`src/rtl/beat_sequencer_pkg.sv`:
```
// beat_sequencer_pkg: beat/state types, default parameters and beat transition helpers
package beat_sequencer_pkg;
  localparam int PHASES_DEF = 4;
  localparam int T3_PHASE_DEF = 2;
  localparam int CNT_W_DEF = 16;
  typedef enum logic [1:0] {BEAT_NONE, BEAT_W1, BEAT_W2, BEAT_W3} beat_e;
  typedef enum logic {SEQ_IDLE, SEQ_RUN} seq_state_e;
  function automatic beat_e next_beat(beat_e b, logic short_v, logic long_v);
    return b == BEAT_W1 ? (short_v ? BEAT_W1 : BEAT_W2) :
           b == BEAT_W2 ? (long_v ? BEAT_W3 : BEAT_W1) :
           b == BEAT_W3 ? BEAT_W1 : BEAT_NONE;
  endfunction
  function automatic logic ends_cycle(beat_e b, logic short_v, logic long_v);
    return (b == BEAT_W1 && short_v) || (b == BEAT_W2 && !long_v) || b == BEAT_W3;
  endfunction
endpackage

```
`src/rtl/beat_sequencer_if.sv`:
```
// beat_sequencer_if: console/controller controls in, beat and phase timing out
interface beat_sequencer_if
  import beat_sequencer_pkg::*;
#(
  parameter int PHASES = PHASES_DEF,
  parameter int CNT_W = CNT_W_DEF
);
  logic start_i;
  logic stop_i;
  logic step_mode_i;
  logic short_i;
  logic long_i;
  logic w1_o;
  logic w2_o;
  logic w3_o;
  logic [PHASES-1:0] t_o;
  logic t3_o;
  logic running_o;
  logic cycle_end_o;
  logic [CNT_W-1:0] mcycle_cnt_o;
  modport master (
    output start_i, stop_i, step_mode_i, short_i, long_i,
    input w1_o, w2_o, w3_o, t_o, t3_o, running_o, cycle_end_o, mcycle_cnt_o
  );
  modport slave (
    input start_i, stop_i, step_mode_i, short_i, long_i,
    output w1_o, w2_o, w3_o, t_o, t3_o, running_o, cycle_end_o, mcycle_cnt_o
  );
endinterface

```
`src/rtl/beat_sequencer_phase_ring.sv`:
```
// beat_sequencer_phase_ring: one-hot phase ring with clear, load-phase-0 and rotate
module beat_sequencer_phase_ring #(
  parameter int PHASES = 4
) (
  input  logic              clk,
  input  logic              rst,
  input  logic              clear_i,
  input  logic              load_i,
  output logic [PHASES-1:0] t_o,
  output logic              last_o
);
  logic [PHASES-1:0] t_q, t_d;
  assign t_d = clear_i ? '0 :
               load_i  ? {{(PHASES-1){1'b0}}, 1'b1} :
                         {t_q[PHASES-2:0], t_q[PHASES-1]};
  always_ff @(posedge clk)
    t_q <= rst ? '0 : t_d;
  assign t_o = t_q;
  assign last_o = t_q[PHASES-1];
endmodule

```
`src/rtl/beat_sequencer.sv`:
```
// beat_sequencer: machine-cycle beat (w1/w2/w3) and phase strobe generator for the hardwired controller
module beat_sequencer
  import beat_sequencer_pkg::*;
#(
  parameter int PHASES = PHASES_DEF,
  parameter int T3_PHASE = T3_PHASE_DEF,
  parameter int CNT_W = CNT_W_DEF
) (
  input logic clk,
  input logic rst,
  beat_sequencer_if.slave bus
);
  seq_state_e state_q, state_d;
  beat_e beat_q, beat_d;
  logic [CNT_W-1:0] cnt_q, cnt_d;
  logic cycle_end_q, cycle_end_d;
  logic [PHASES-1:0] t;
  logic ring_last, ring_clear, ring_load, last, ends, halt;
  beat_sequencer_phase_ring #(.PHASES(PHASES)) u_ring (
    .clk(clk),
    .rst(rst),
    .clear_i(ring_clear),
    .load_i(ring_load),
    .t_o(t),
    .last_o(ring_last)
  );
  assign last = state_q == SEQ_RUN && ring_last;
  assign ends = last && ends_cycle(beat_q, bus.short_i, bus.long_i);
  assign halt = last && (bus.stop_i || (bus.step_mode_i && ends));
  always_comb begin
    state_d = state_q;
    beat_d = beat_q;
    ring_clear = 1'b0;
    ring_load = 1'b0;
    cycle_end_d = ends;
    cnt_d = cnt_q + CNT_W'(ends);
    if (state_q == SEQ_IDLE) begin
      state_d = bus.start_i ? SEQ_RUN : SEQ_IDLE;
      beat_d = bus.start_i ? BEAT_W1 : BEAT_NONE;
      ring_load = bus.start_i;
      ring_clear = !bus.start_i;
    end else if (halt) begin
      state_d = SEQ_IDLE;
      beat_d = BEAT_NONE;
      ring_clear = 1'b1;
    end else if (last) begin
      beat_d = next_beat(beat_q, bus.short_i, bus.long_i);
    end
  end
  always_ff @(posedge clk) begin
    if (rst) begin
      state_q <= SEQ_IDLE;
      beat_q <= BEAT_NONE;
      cnt_q <= '0;
      cycle_end_q <= 1'b0;
    end else begin
      state_q <= state_d;
      beat_q <= beat_d;
      cnt_q <= cnt_d;
      cycle_end_q <= cycle_end_d;
    end
  end
  assign bus.w1_o = beat_q == BEAT_W1;
  assign bus.w2_o = beat_q == BEAT_W2;
  assign bus.w3_o = beat_q == BEAT_W3;
  assign bus.t_o = t;
  assign bus.t3_o = t[T3_PHASE];
  assign bus.running_o = state_q == SEQ_RUN;
  assign bus.cycle_end_o = cycle_end_q;
  assign bus.mcycle_cnt_o = cnt_q;
endmodule

```
`src/flat_wrapper.sv`:
```
// flat-port wrapper written by rule: the top's interface ports become plain ports
module beat_sequencer_flat import beat_sequencer_pkg::*;
#(
  parameter int PHASES = PHASES_DEF,
  parameter int T3_PHASE = T3_PHASE_DEF,
  parameter int CNT_W = CNT_W_DEF
)
  (clk, rst, bus_start_i, bus_stop_i, bus_step_mode_i, bus_short_i, bus_long_i, bus_w1_o, bus_w2_o, bus_w3_o, bus_t_o, bus_t3_o, bus_running_o, bus_cycle_end_o, bus_mcycle_cnt_o);
  beat_sequencer_if #(.PHASES(PHASES), .CNT_W(CNT_W)) bus_i ();
  input logic clk;
  input logic rst;
  input wire logic [$bits(bus_i.start_i)-1:0] bus_start_i;
  input wire logic [$bits(bus_i.stop_i)-1:0] bus_stop_i;
  input wire logic [$bits(bus_i.step_mode_i)-1:0] bus_step_mode_i;
  input wire logic [$bits(bus_i.short_i)-1:0] bus_short_i;
  input wire logic [$bits(bus_i.long_i)-1:0] bus_long_i;
  output wire logic [$bits(bus_i.w1_o)-1:0] bus_w1_o;
  output wire logic [$bits(bus_i.w2_o)-1:0] bus_w2_o;
  output wire logic [$bits(bus_i.w3_o)-1:0] bus_w3_o;
  output wire logic [$bits(bus_i.t_o)-1:0] bus_t_o;
  output wire logic [$bits(bus_i.t3_o)-1:0] bus_t3_o;
  output wire logic [$bits(bus_i.running_o)-1:0] bus_running_o;
  output wire logic [$bits(bus_i.cycle_end_o)-1:0] bus_cycle_end_o;
  output wire logic [$bits(bus_i.mcycle_cnt_o)-1:0] bus_mcycle_cnt_o;
  assign bus_i.start_i = bus_start_i;
  assign bus_i.stop_i = bus_stop_i;
  assign bus_i.step_mode_i = bus_step_mode_i;
  assign bus_i.short_i = bus_short_i;
  assign bus_i.long_i = bus_long_i;
  assign bus_w1_o = bus_i.w1_o;
  assign bus_w2_o = bus_i.w2_o;
  assign bus_w3_o = bus_i.w3_o;
  assign bus_t_o = bus_i.t_o;
  assign bus_t3_o = bus_i.t3_o;
  assign bus_running_o = bus_i.running_o;
  assign bus_cycle_end_o = bus_i.cycle_end_o;
  assign bus_mcycle_cnt_o = bus_i.mcycle_cnt_o;
  beat_sequencer #(.PHASES(PHASES), .T3_PHASE(T3_PHASE), .CNT_W(CNT_W)) u_core (.clk(clk), .rst(rst), .bus(bus_i));
endmodule
```
`config.mk`:
```
export PLATFORM = asap7
export DESIGN_NAME = beat_sequencer_flat
export DESIGN_NICKNAME = d
export VERILOG_FILES = /design/src/rtl/beat_sequencer_pkg.sv /design/src/rtl/beat_sequencer_if.sv /design/src/rtl/beat_sequencer_phase_ring.sv /design/src/rtl/beat_sequencer.sv /design/src/flat_wrapper.sv
export SDC_FILE = /design/constraint.sdc
export NUM_CORES = 1
export LEC_CHECK = 0
export BUFFER_PORTS_ARGS = -buffer_cell BUFx3_ASAP7_75t_R
export CAP_MARGIN = 20
export CELL_PAD_IN_SITES_DETAIL_PLACEMENT = 2
export CELL_PAD_IN_SITES_GLOBAL_PLACEMENT = 2
export CORE_MARGIN = 1
export CORE_UTILIZATION = 36
export CORNER = WC
export CTS_CLUSTER_DIAMETER = 25
export DETAILED_ROUTE_END_ITERATION = 8
export PLACE_DENSITY_LB_ADDON = 0.1
export SYNTH_ARGS = -nofsm -noshare
export SYNTH_HDL_FRONTEND = slang
export SYNTH_HIERARCHICAL = 1
export SYNTH_MINIMUM_KEEP_SIZE = 0
export SYNTH_SLANG_ARGS = --single-unit
```
`constraint.sdc`:
```
# times in ps, capacitances in fF
create_clock -name clk -period 965 [get_ports clk]
set_clock_uncertainty 10 [all_clocks]
set_input_delay 0 -clock clk [delete_from_list [all_inputs] [get_ports clk]]
set_output_delay 0 -clock clk [all_outputs]
set_load 1 [all_outputs]
```
==> results of run 1 <==
## power groups by stage
stage | Clock, mW | Sequential [mW] | Combinational, mW
finish | 0.00920 | 0.0239 | 0.00457
global route | 0.0102 | 0.0239 | 0.00481
CTS | 0.00956 | 0.0239 | 0.00458
detailed placement | 0 | 0.0249 | 0.00369
global placement | 0 | 0.0248 | 0.00365
floorplan | 0 | 0.0247 | 0.00298
## state kept, by name, summed over array words and instances, names as in the netlist
register,count
u_core/bus.cycle_end_o,1
u_core/bus.mcycle_cnt_o,16
u_core/bus.running_o,1
u_core/u_ring/t_o,4
u_core/beat_q,2
## worst reg2reg max path, delay by kind of cell (launching register included)
| kind | cells | stage delay (ps) |
|---|---|---|
| AND/OR/NAND/NOR | 4 | 284 |
| AO/OA/AOI/OAI | 1 | 18 |
| flip-flops | 1 | 107 |
| buffers and inverters | 1 | 30 |
## layout make-up
cell class                      count  share of cell area [%]
Clock buffer                        3                  0.9823
Tap cell                           50                   6.549
Timing Repair Buffer               47                   17.49
Inverter                           28                   5.566
Multi-Input combinational cell     82                   37.98
Sequential cell                    24                   31.43
## final timing paths
kind                                         start                                     end  slack, ps  cells past startpoint
min reg2reg        u_core/u_ring/t_o[1]$_SDFF_PP0_         u_core/u_ring/t_o[2]$_SDFF_PP0_         70                      1
min                                            rst       u_core/bus.cycle_end_o$_SDFF_PP0_          8                      5
max          u_core/bus.mcycle_cnt_o[0]$_SDFF_PP0_  u_core/bus.mcycle_cnt_o[15]$_SDFF_PP0_        498                      6
max reg2reg  u_core/bus.mcycle_cnt_o[0]$_SDFF_PP0_  u_core/bus.mcycle_cnt_o[15]$_SDFF_PP0_        498                      6
## kinds of logic after synthesis
kind of cell	share of synthesized area, %
AND/OR/NAND/NOR	31.43
buffers and inverters	12.11
flip-flops	39.80
AO/OA/AOI/OAI	10.86
XOR/XNOR	5.804
## stage by stage
step                cells  utilization (%)  hold WS (ps)  total power [mW]  instance area [sq um]
finish                234            47.72         8.426           0.03762                  22.26
global route          234            47.72         5.631           0.03890                  22.26
CTS                   234            47.72         7.351           0.03801                  22.26
detailed placement    216            44.91         22.77           0.02855                  20.95
floorplan             143                -         7.350           0.02763                  17.58
global placement      216            44.91         22.17           0.02848                  20.95
## cells in the final DEF, fill, tap and decap left out
master,count
INVx2,1
OA21x2,3
AOI22x1,1
XNOR2x2,2
INVx1,27
AND3x1,6
OR3x1,11
OR2x2,3
AOI21x1,2
AND3x2,2
BUFx3,32
NAND2x1,8
BUFx2,18
OR4x1,4
OAI21x1,6
XNOR2x1,4
AO21x1,1
OR5x1,2
AOI211x1,1
NOR2x1,10
OR3x2,1
OA22x2,1
OA211x2,1
AND2x2,9
OR4x2,4
DFFHQNx1,24
## metal layers
layer | part of all wire (%) | up-vias
M1 | - | 529
M4 | 6.1 | 21
M2 | 36 | 652
M5 | 4.2 | 0
M3 | 53 | 41
M7 | 0 | -
M6 | 0 | 0
==> impl_metrics.json, run 1 <==
{
  "cts_root_buf": "BUFx2",
  "hold_class": "in2reg",
  "numClockSinks": 24,
  "htreeDepth": 1,
  "period_share_pct": 48.35,
  "routabilityCongestion": 0.4844,
  "cts_tree": "built",
  "postCtsSetupBuffers": 0,
  "drive_above_1_share_pct": 41.85,
  "multi_input_area_sq_um": 8.456,
  "finalSetupViolCount": 0,
  "via_per_inst": 5.312,
  "fin_nets": 193,
  "tightest_slew_ps": 155.8,
  "yosysTopAreaCell": "DFFHQNx1",
  "synth_area_sq_um": 17.58,
  "post-synth-top-count-cell": "INVx1",
  "drcViolationCount": 0,
  "dpl.hpwl_um": 279.8,
  "grt.m4_usage_pct": 2.046,
  "die_y_um": 8.988,
  "route.m4.wl_um": 22,
  "timing.critical_path.buf_inv": 1,
  "die_area_sq_um": 80.78,
  "dieWidth_um": 8.988,
  "grt_max_degree": 16,
  "diodes": 0,
  "crit_family": "simple AND/OR/NAND/NOR gates",
  "ys_top_cells_by_area": "DFFHQNx1 40%, INVx1 6.7%, OR3x1 5.5%, NOR2x1 5.0%, AND2x2 4.5%",
  "max_freq_mhz": 2143,
  "ir_drop_mv": 0.4032,
  "layout_min_cycle_time_ps": 466.6,
  "power_frac_clock_pct": 24.5,
  "syn2layout_area_growth_pct": 26.62,
  "cp-start-kind": "register",
  "rsz0062_at_grt": "no",
  "clk_latency_ps": 72,
  "vias": 1243,
  "ctsHoldBuffers": 15,
  "routed_wl_um": 359,
  "leakagePower_nw": 322.8,
  "combPwrFrac_pct": 12.1,
  "arrival_ps": 511,
  "grt_pass1_wl_um": 602,
  "max_stage_delay_ps": 107,
  "coreArea_sq_um": 46.66,
  "drtAntennaViolNets": 0,
  "worst_slack_ps": 498.4,
  "status": "completed",
  "crit_chain": "OR3x1 > OR5x1 > OR2x2 > OR3x1 > AOI21x1 > BUFx2",
  "busiest_layer": "M3",
  "overflow": 0,
  "ys_seq_area_share_pct": 39.80,
  "cts_buffers": 3,
  "grt_use_m2_pct": 10.84,
  "slowest_stage": "DFFHQNx1",
  "wl_m2_um": 131,
  "max_slew_margin_pct": 51.30,
  "path_clk_slew_ps": 61,
  "port_buffers": 32,
  "p_sw_share_pct": 24.39,
  "drt_iter0_drc": 10,
  "crit_type": "reg2reg",
  "cap_violations": 0,
  "path_common_cell": "OR3x1",
  "required_ps": 1009,
  "internal_power_mw": 0.02812,
  "dr_wl_m3_um": 189,
  "async_flop_share_pct": 0,
  "track_usage_pct": 5.932,
  "rows": 25,
  "final_hold_viol_count": 0,
  "syn-num-nets": 150,
  "wire_per_inst_um": 1.534,
  "place_ws_ps": 531.9,
  "synthCells": 143,
  "tns_ps": 0,
  "cts_buffer_depth": 2,
  "yosys.cell_types.count": 27,
  "synth_flop_cell": "DFFHQNx1",
  "crit_path_end_kind": "register",
  "power_density_nw_per_um2": 1690,
  "grt.m3_usage_pct": 13.32,
  "cp_max_fo": 9,
  "drt-pass1-iter-count": 2,
  "grt_pass1_vias": 1377,
  "cts_resized": 0,
  "start_util_pct": 37.69,
  "synth_top_area_share_pct": 39.80,
  "io_pins": 33,
  "ys_warn_count": 34,
  "p_seq_share_pct": 63.4,
  "n_fill_cell": 353,
  "ys_ff_latch": 24,
  "net-switching-power_mw": 0.009176,
  "final-seq-area_sq_um": 6.998,
  "drv_slew": 0,
  "yosys-top-cells-count": "27 x INVx1, 24 x DFFHQNx1, 11 x OR3x1",
  "syn_area_per_cell_sq_um": 0.1230
}
(Power assumes the default switching activity.)
==> run 2: changes to the inputs <==
--- a/config.mk
+++ b/config.mk
@@ -5,12 +5,13 @@
 export SDC_FILE = /design/constraint.sdc
 export NUM_CORES = 1
 export LEC_CHECK = 0
+export ABC_AREA = 1
 export BUFFER_PORTS_ARGS = -buffer_cell BUFx3_ASAP7_75t_R
 export CAP_MARGIN = 20
 export CELL_PAD_IN_SITES_DETAIL_PLACEMENT = 2
 export CELL_PAD_IN_SITES_GLOBAL_PLACEMENT = 2
 export CORE_MARGIN = 1
-export CORE_UTILIZATION = 36
+export CORE_UTILIZATION = 31
 export CORNER = WC
 export CTS_CLUSTER_DIAMETER = 25
 export DETAILED_ROUTE_END_ITERATION = 8
==> constraint.sdc (replaced) <==
# times in ps, capacitances in fF
create_clock -name clk -period 410 [get_ports clk]
set_clock_uncertainty 10 [all_clocks]
set_input_delay 0 -clock clk [delete_from_list [all_inputs] [get_ports clk]]
set_output_delay 0 -clock clk [all_outputs]
set_load 1 [all_outputs]
==> impl_metrics.json, run 2 <==
{
  "drtAntennaViolNets": 0,
  "die_y_um": 10.12,
  "power_mw": 0.09753,
  "via_per_inst": 5.163,
  "grt_pass1_wl_um": 729,
  "routabilityCongestion": 0.4983,
  "tightest_slew_ps": 105.0,
  "dieWidth_um": 10.12,
  "diodes": 0,
  "synth_xor_area_share_pct": 1.568,
  "stdcell_count": 282,
  "required_ps": 463,
  "cts_buffers": 3,
  "cap_violations": 0,
  "crit_path_end_kind": "register",
  "max_freq_mhz": 2551,
  "dp.cells": 259,
  "cts_tree": "built",
  "drt_iter0_drc": 31,
  "syn-num-nets": 177,
  "overflow": 0,
  "syn_area_per_cell_sq_um": 0.1203,
  "cp_max_fo": 7,
  "cts_buffer_depth": 2,
  "crit_type": "reg2reg",
  "port_buffers": 32,
  "synth_area_sq_um": 20.46,
  "yosys.cell_types.count": 24,
  "clk_latency_ps": 77,
  "track_usage_pct": 5.712,
  "hold_class": "in2reg",
  "io_pins": 33,
  "syn2layout_area_growth_pct": 29.51,
  "drt-pass1-iter-count": 2,
  "finalSetupViolCount": 0,
  "arrival_ps": 445,
  "coreArea_sq_um": 63.00,
  "tns_ps": 0,
  "layout_min_cycle_time_ps": 391.9,
  "synthCells": 170,
  "die_area_sq_um": 102.5,
  "dpl.hpwl_um": 342.1,
  "largest_reg_flops": 16,
  "max_slew_margin_pct": 67.18,
  "async_flop_share_pct": 0,
  "vias": 1456,
  "final_hold_viol_count": 0,
  "ys_ff_latch": 24,
  "dr_wl_m3_um": 218,
  "yosysTopAreaCell": "DFFHQNx1",
  "wire_per_inst_um": 1.564,
  "grt_max_degree": 15,
  "path_clk_slew_ps": 71,
  "htreeDepth": 1,
  "drcViolationCount": 0,
  "numClockSinks": 24,
  "drive_above_1_share_pct": 37.50,
  "grt_pass1_vias": 1578,
  "drv_slew": 0,
  "ys_warn_count": 34,
  "ys_seq_area_share_pct": 34.21,
  "synth_top_area_share_pct": 34.21,
  "fin_util_pct": 42.05,
  "status": "completed",
  "rsz0062_at_grt": "no",
  "wl_m2_um": 178,
  "period_share_pct": 95.59,
  "synth_flop_cell": "DFFHQNx1",
  "leakagePower_nw": 346.5,
  "cts_resized": 0,
  "synthAdderAreaFrac_pct": 0,
  "fin_nets": 232,
  "synthSimpleGateAreaFrac_pct": 37.21,
  "routed_wl_um": 441,
  "ir_drop_mv": 0.9791,
  "post-synth-top-count-cell": "INVx1",
  "power_density_nw_per_um2": 3681,
  "n_fill_cell": 433,
  "route.m4.wl_um": 26,
  "final_common_cell": "INVx1",
  "ys_top_cells_by_area": "DFFHQNx1 34%, NOR2x1 9.8%, INVx1 7.5%, NAND3x1 6.3%, OAI21x1 5.7%",
  "final_cell_mix": "35 x INVx1, 33 x BUFx3, 26 x BUFx2",
  "rows": 29,
  "synth_compound_gate_area_share_pct": 16.04,
  "yosys-top-cells-count": "35 x INVx1, 24 x DFFHQNx1, 23 x NOR2x1",
  "synth_comb_area_leader": "simple AND/OR/NAND/NOR gates",
  "start_util_pct": 32.47,
  "cp-start-kind": "register",
  "cts_root_buf": "BUFx2"
}
-- run 2: where the power goes --
part / leakage [nW] / switching [mW] / internal, mW
clock: 3.89 / 0.0186 / 0.00688
combinational: 282 / 0.00794 / 0.00742
sequential: 61.0 / 0.000960 / 0.0554
-- run 2: final cells by class --
| type | instances | area (sq um) | share of cell area, % |
|---|---|---|---|
| clock inverters | 1 | 0.07290 | 0.2752 |
| repair buffers | 56 | 4.564 | 17.23 |
| inverters | 38 | 1.735 | 6.549 |
| multi-input cells | 102 | 11.21 | 42.32 |
| clock buffers | 3 | 0.2187 | 0.8255 |
| flip-flops and latches | 24 | 6.998 | 26.42 |
| well taps | 58 | 1.691 | 6.384 |
-- run 2: critical path: stages, from the launching register on --
cell,delay [ps]
DFFHQNx1,118
OAI21x1,62
NAND3x2,45
BUFx3,42
NOR3x1,21
BUFx2,40
NAND3x1,18
AOI21x1,19
-- run 2: cell families after synthesis --
kind of cell,after synthesis
compound gates,30
buf+inv,44
simple gates,70
xor+xnor,2
flops,24
-- run 2: final timing paths --
path	from	end	slack [ps]	cells past startpoint
max	u_core/beat_q[0]$_SDFFE_PP0P_	u_core/bus.mcycle_cnt_o[13]$_SDFF_PP0_	18	7
min	bus_short_i	u_core/bus.cycle_end_o$_SDFF_PP0_	7	5
max reg2reg	u_core/beat_q[0]$_SDFFE_PP0P_	u_core/bus.mcycle_cnt_o[13]$_SDFF_PP0_	18	7
min reg2reg	u_core/u_ring/t_o[2]$_SDFF_PP0_	u_core/u_ring/t_o[3]$_SDFF_PP0_	68	1
-- run 2: metrics by stage --
stage	hold slack (ps)	worst slack, ps	instance area [sq um]
after floorplan	10.08	31.78	20.46
after global placement	46.88	25.41	24.80
after detailed placement	47.38	17.34	24.80
after CTS	1.050	7.930	26.26
after global routing	1.724	0.6651	26.49
final	7.010	18.06	26.49
-- run 2: what timing repair did --
action,in CTS,in global routing
hold endpoints to repair,22,0
setup endpoints to repair,0,9
hold buffers,16,0
setup buffers,0,3
-- run 2: layer usage --
metal | up-vias | global-route usage, % | part of all wire [%]
M4 | 22 | 1.987 | 5.9
M5 | 0 | 1.944 | 3.9
M6 | 0 | 0 | 0
M2 | 753 | 11.87 | 40
M7 | - | 0 | 0
M3 | 54 | 11.85 | 49
M1 | 627 | - | -
==> run 3: changes to the inputs <==
--- a/config.mk
+++ b/config.mk
@@ -11,8 +11,9 @@
 export CELL_PAD_IN_SITES_DETAIL_PLACEMENT = 2
 export CELL_PAD_IN_SITES_GLOBAL_PLACEMENT = 2
 export CORE_MARGIN = 1
-export CORE_UTILIZATION = 31
+export CORE_UTILIZATION = 32
 export CORNER = WC
+export CTS_BUF_LIST = BUFx4_ASAP7_75t_R
 export CTS_CLUSTER_DIAMETER = 25
 export DETAILED_ROUTE_END_ITERATION = 8
 export PLACE_DENSITY_LB_ADDON = 0.1
==> impl_metrics.json, run 3 (synthesis gave the netlist of run 2 again) <==
{
  "status": "completed",
  "worst_slack_ps": 25.23,
  "rows": 29,
  "drtAntennaViolNets": 0,
  "n_fill_cell": 416,
  "port_buffers": 32,
  "whs_path_depth": 4,
  "cp_max_fo": 8,
  "critPathLaunch": "u_core/beat_q[0]$_SDFFE_PP0P_",
  "largest_reg_flops": 16,
  "drcViolationCount": 0,
  "reg2reg_depth": 6,
  "drt_iter0_drc": 22,
  "period_share_pct": 93.85,
  "cts_root_buf": "BUFx4",
  "ir_drop_mv": 1.060,
  "drive_above_1_share_pct": 35.19,
  "postCtsSetupBuffers": 0,
  "wire_per_inst_um": 1.650,
  "hp-start": "bus_start_i",
  "crit_type": "reg2reg",
  "fin_nets": 224,
  "r2r_setup_slack_ps": 25,
  "cp-start-kind": "register",
  "grt_pass1_wl_um": 743,
  "min_to": "u_core/u_ring/t_o[0]$_SDFF_PP0_",
  "path_clk_slew_ps": 41,
  "die_y_um": 9.995,
  "reg2reg_from": "u_core/beat_q[0]$_SDFFE_PP0P_",
  "htreeDepth": 1,
  "grt_pass1_vias": 1590,
  "clk_latency_ps": 78,
  "rsz0062_at_grt": "no",
  "cts_tree": "built",
  "final_common_cell": "INVx1",
  "drv_slew": 0,
  "crit_path_end_kind": "register",
  "dp.cells": 259,
  "max_freq_mhz": 2599,
  "start_util_pct": 32.91,
  "arrival_ps": 433,
  "routed_wl_um": 452,
  "r2r_end": "u_core/bus.mcycle_cnt_o[11]$_SDFF_PP0_",
  "track_usage_pct": 5.876,
  "required_ps": 458,
  "dpl.hpwl_um": 362.6,
  "overflow": 0,
  "via_per_inst": 5.387,
  "routabilityCongestion": 0.5022,
  "layout_min_cycle_time_ps": 384.8,
  "numClockSinks": 24,
  "leakagePower_nw": 337.3,
  "power_density_nw_per_um2": 3871,
  "cts_buffer_depth": 2,
  "coreArea_sq_um": 62.15,
  "cts_buffers": 3,
  "vias": 1476,
  "tns_ps": 0,
  "final_hold_viol_count": 0,
  "finalSetupViolCount": 0,
  "final_cell_mix": "35 x INVx1, 32 x BUFx3, 24 x DFFHQNx1",
  "place_ws_ps": 24.78,
  "hold_class": "in2reg",
  "drt-pass1-iter-count": 3,
  "grt_max_degree": 15,
  "dieWidth_um": 9.995,
  "stdcell_count": 274,
  "cts_resized": 0,
  "diodes": 0,
  "tightest_slew_ps": 97.91,
  "die_area_sq_um": 99.90,
  "syn2layout_area_growth_pct": 27.01,
  "io_pins": 33,
  "cap_violations": 0,
  "max_slew_margin_pct": 69.40
}
run 3: cell types whose count changed in the layout (fill, tap and decap cells not counted):
cell,delta
BUFx2,-10
BUFx3,-1
BUFx4,+3
run 3: timing repair:
action,in CTS,in global routing
endpoints found under the hold margin,21,0
hold buffers,11,0
endpoints found under the setup margin,0,0
run 3: layout make-up:
| cell class | instances | area [sq um] | area share [%] |
|---|---|---|---|
| repair buffers | 48 | 3.966 | 15.26 |
| inverters | 38 | 1.735 | 6.678 |
| flip-flops and latches | 24 | 6.998 | 26.94 |
| multi-input cells | 102 | 11.21 | 43.15 |
| clock buffers | 3 | 0.3062 | 1.178 |
| clock inverters | 1 | 0.07290 | 0.2806 |
| well taps | 58 | 1.691 | 6.510 |
run 3: worst max path at each step:
stage	to	slack, ps	cells after the start
final	u_core/bus.mcycle_cnt_o[11]$_SDFF_PP0_	25	6
after global routing	u_core/bus.mcycle_cnt_o[7]$_SDFF_PP0_	10	8
after detailed placement	u_core/bus.mcycle_cnt_o[6]$_SDFF_PP0_	25	8
after floorplan	u_core/bus.mcycle_cnt_o[11]$_SDFF_PP0_	32	7
after CTS	u_core/bus.mcycle_cnt_o[11]$_SDFF_PP0_	21	6
after global placement	u_core/u_ring/t_o[2]$_SDFF_PP0_	32	9
run 3: critical path: stages, from the launching register on:
cell and delay [ps]:
DFFHQNx1 110, AND2x4 41, NOR2x2 22, NAND3x2 52, NOR3x1 59, XOR2x2 56
NOR2x1 15
run 3: per-stage QoR:
stage               area [sq um]  utilization (%)  hold WS, ps  total power [mW]
global route               25.98            41.80        7.255            0.1037
CTS                        25.98            41.80        4.889            0.1016
finish                     25.98            41.80        7.754            0.1006
global placement           24.80            39.90        47.32           0.07209
floorplan                  20.46                -        10.08           0.06854
detailed placement         24.80            39.90        48.51           0.07229
run 3: per-layer routing:
metal  GRT usage, %  wire (um)  vias to the layer above
M7                0          0                        -
M6                0          0                        0
M5            2.099         21                        0
M4            1.726         29                       25
M3            12.26        220                       51
M2            12.28        181                      789
M1                -          -                      611
run 3: power breakdown:
part           internal (mW)  switching [mW]  total (mW)  leakage (nW)
combinational        0.00695         0.00785      0.0151           270
clock                 0.0112          0.0179      0.0292          6.01
sequential            0.0553        0.000932      0.0563          61.0
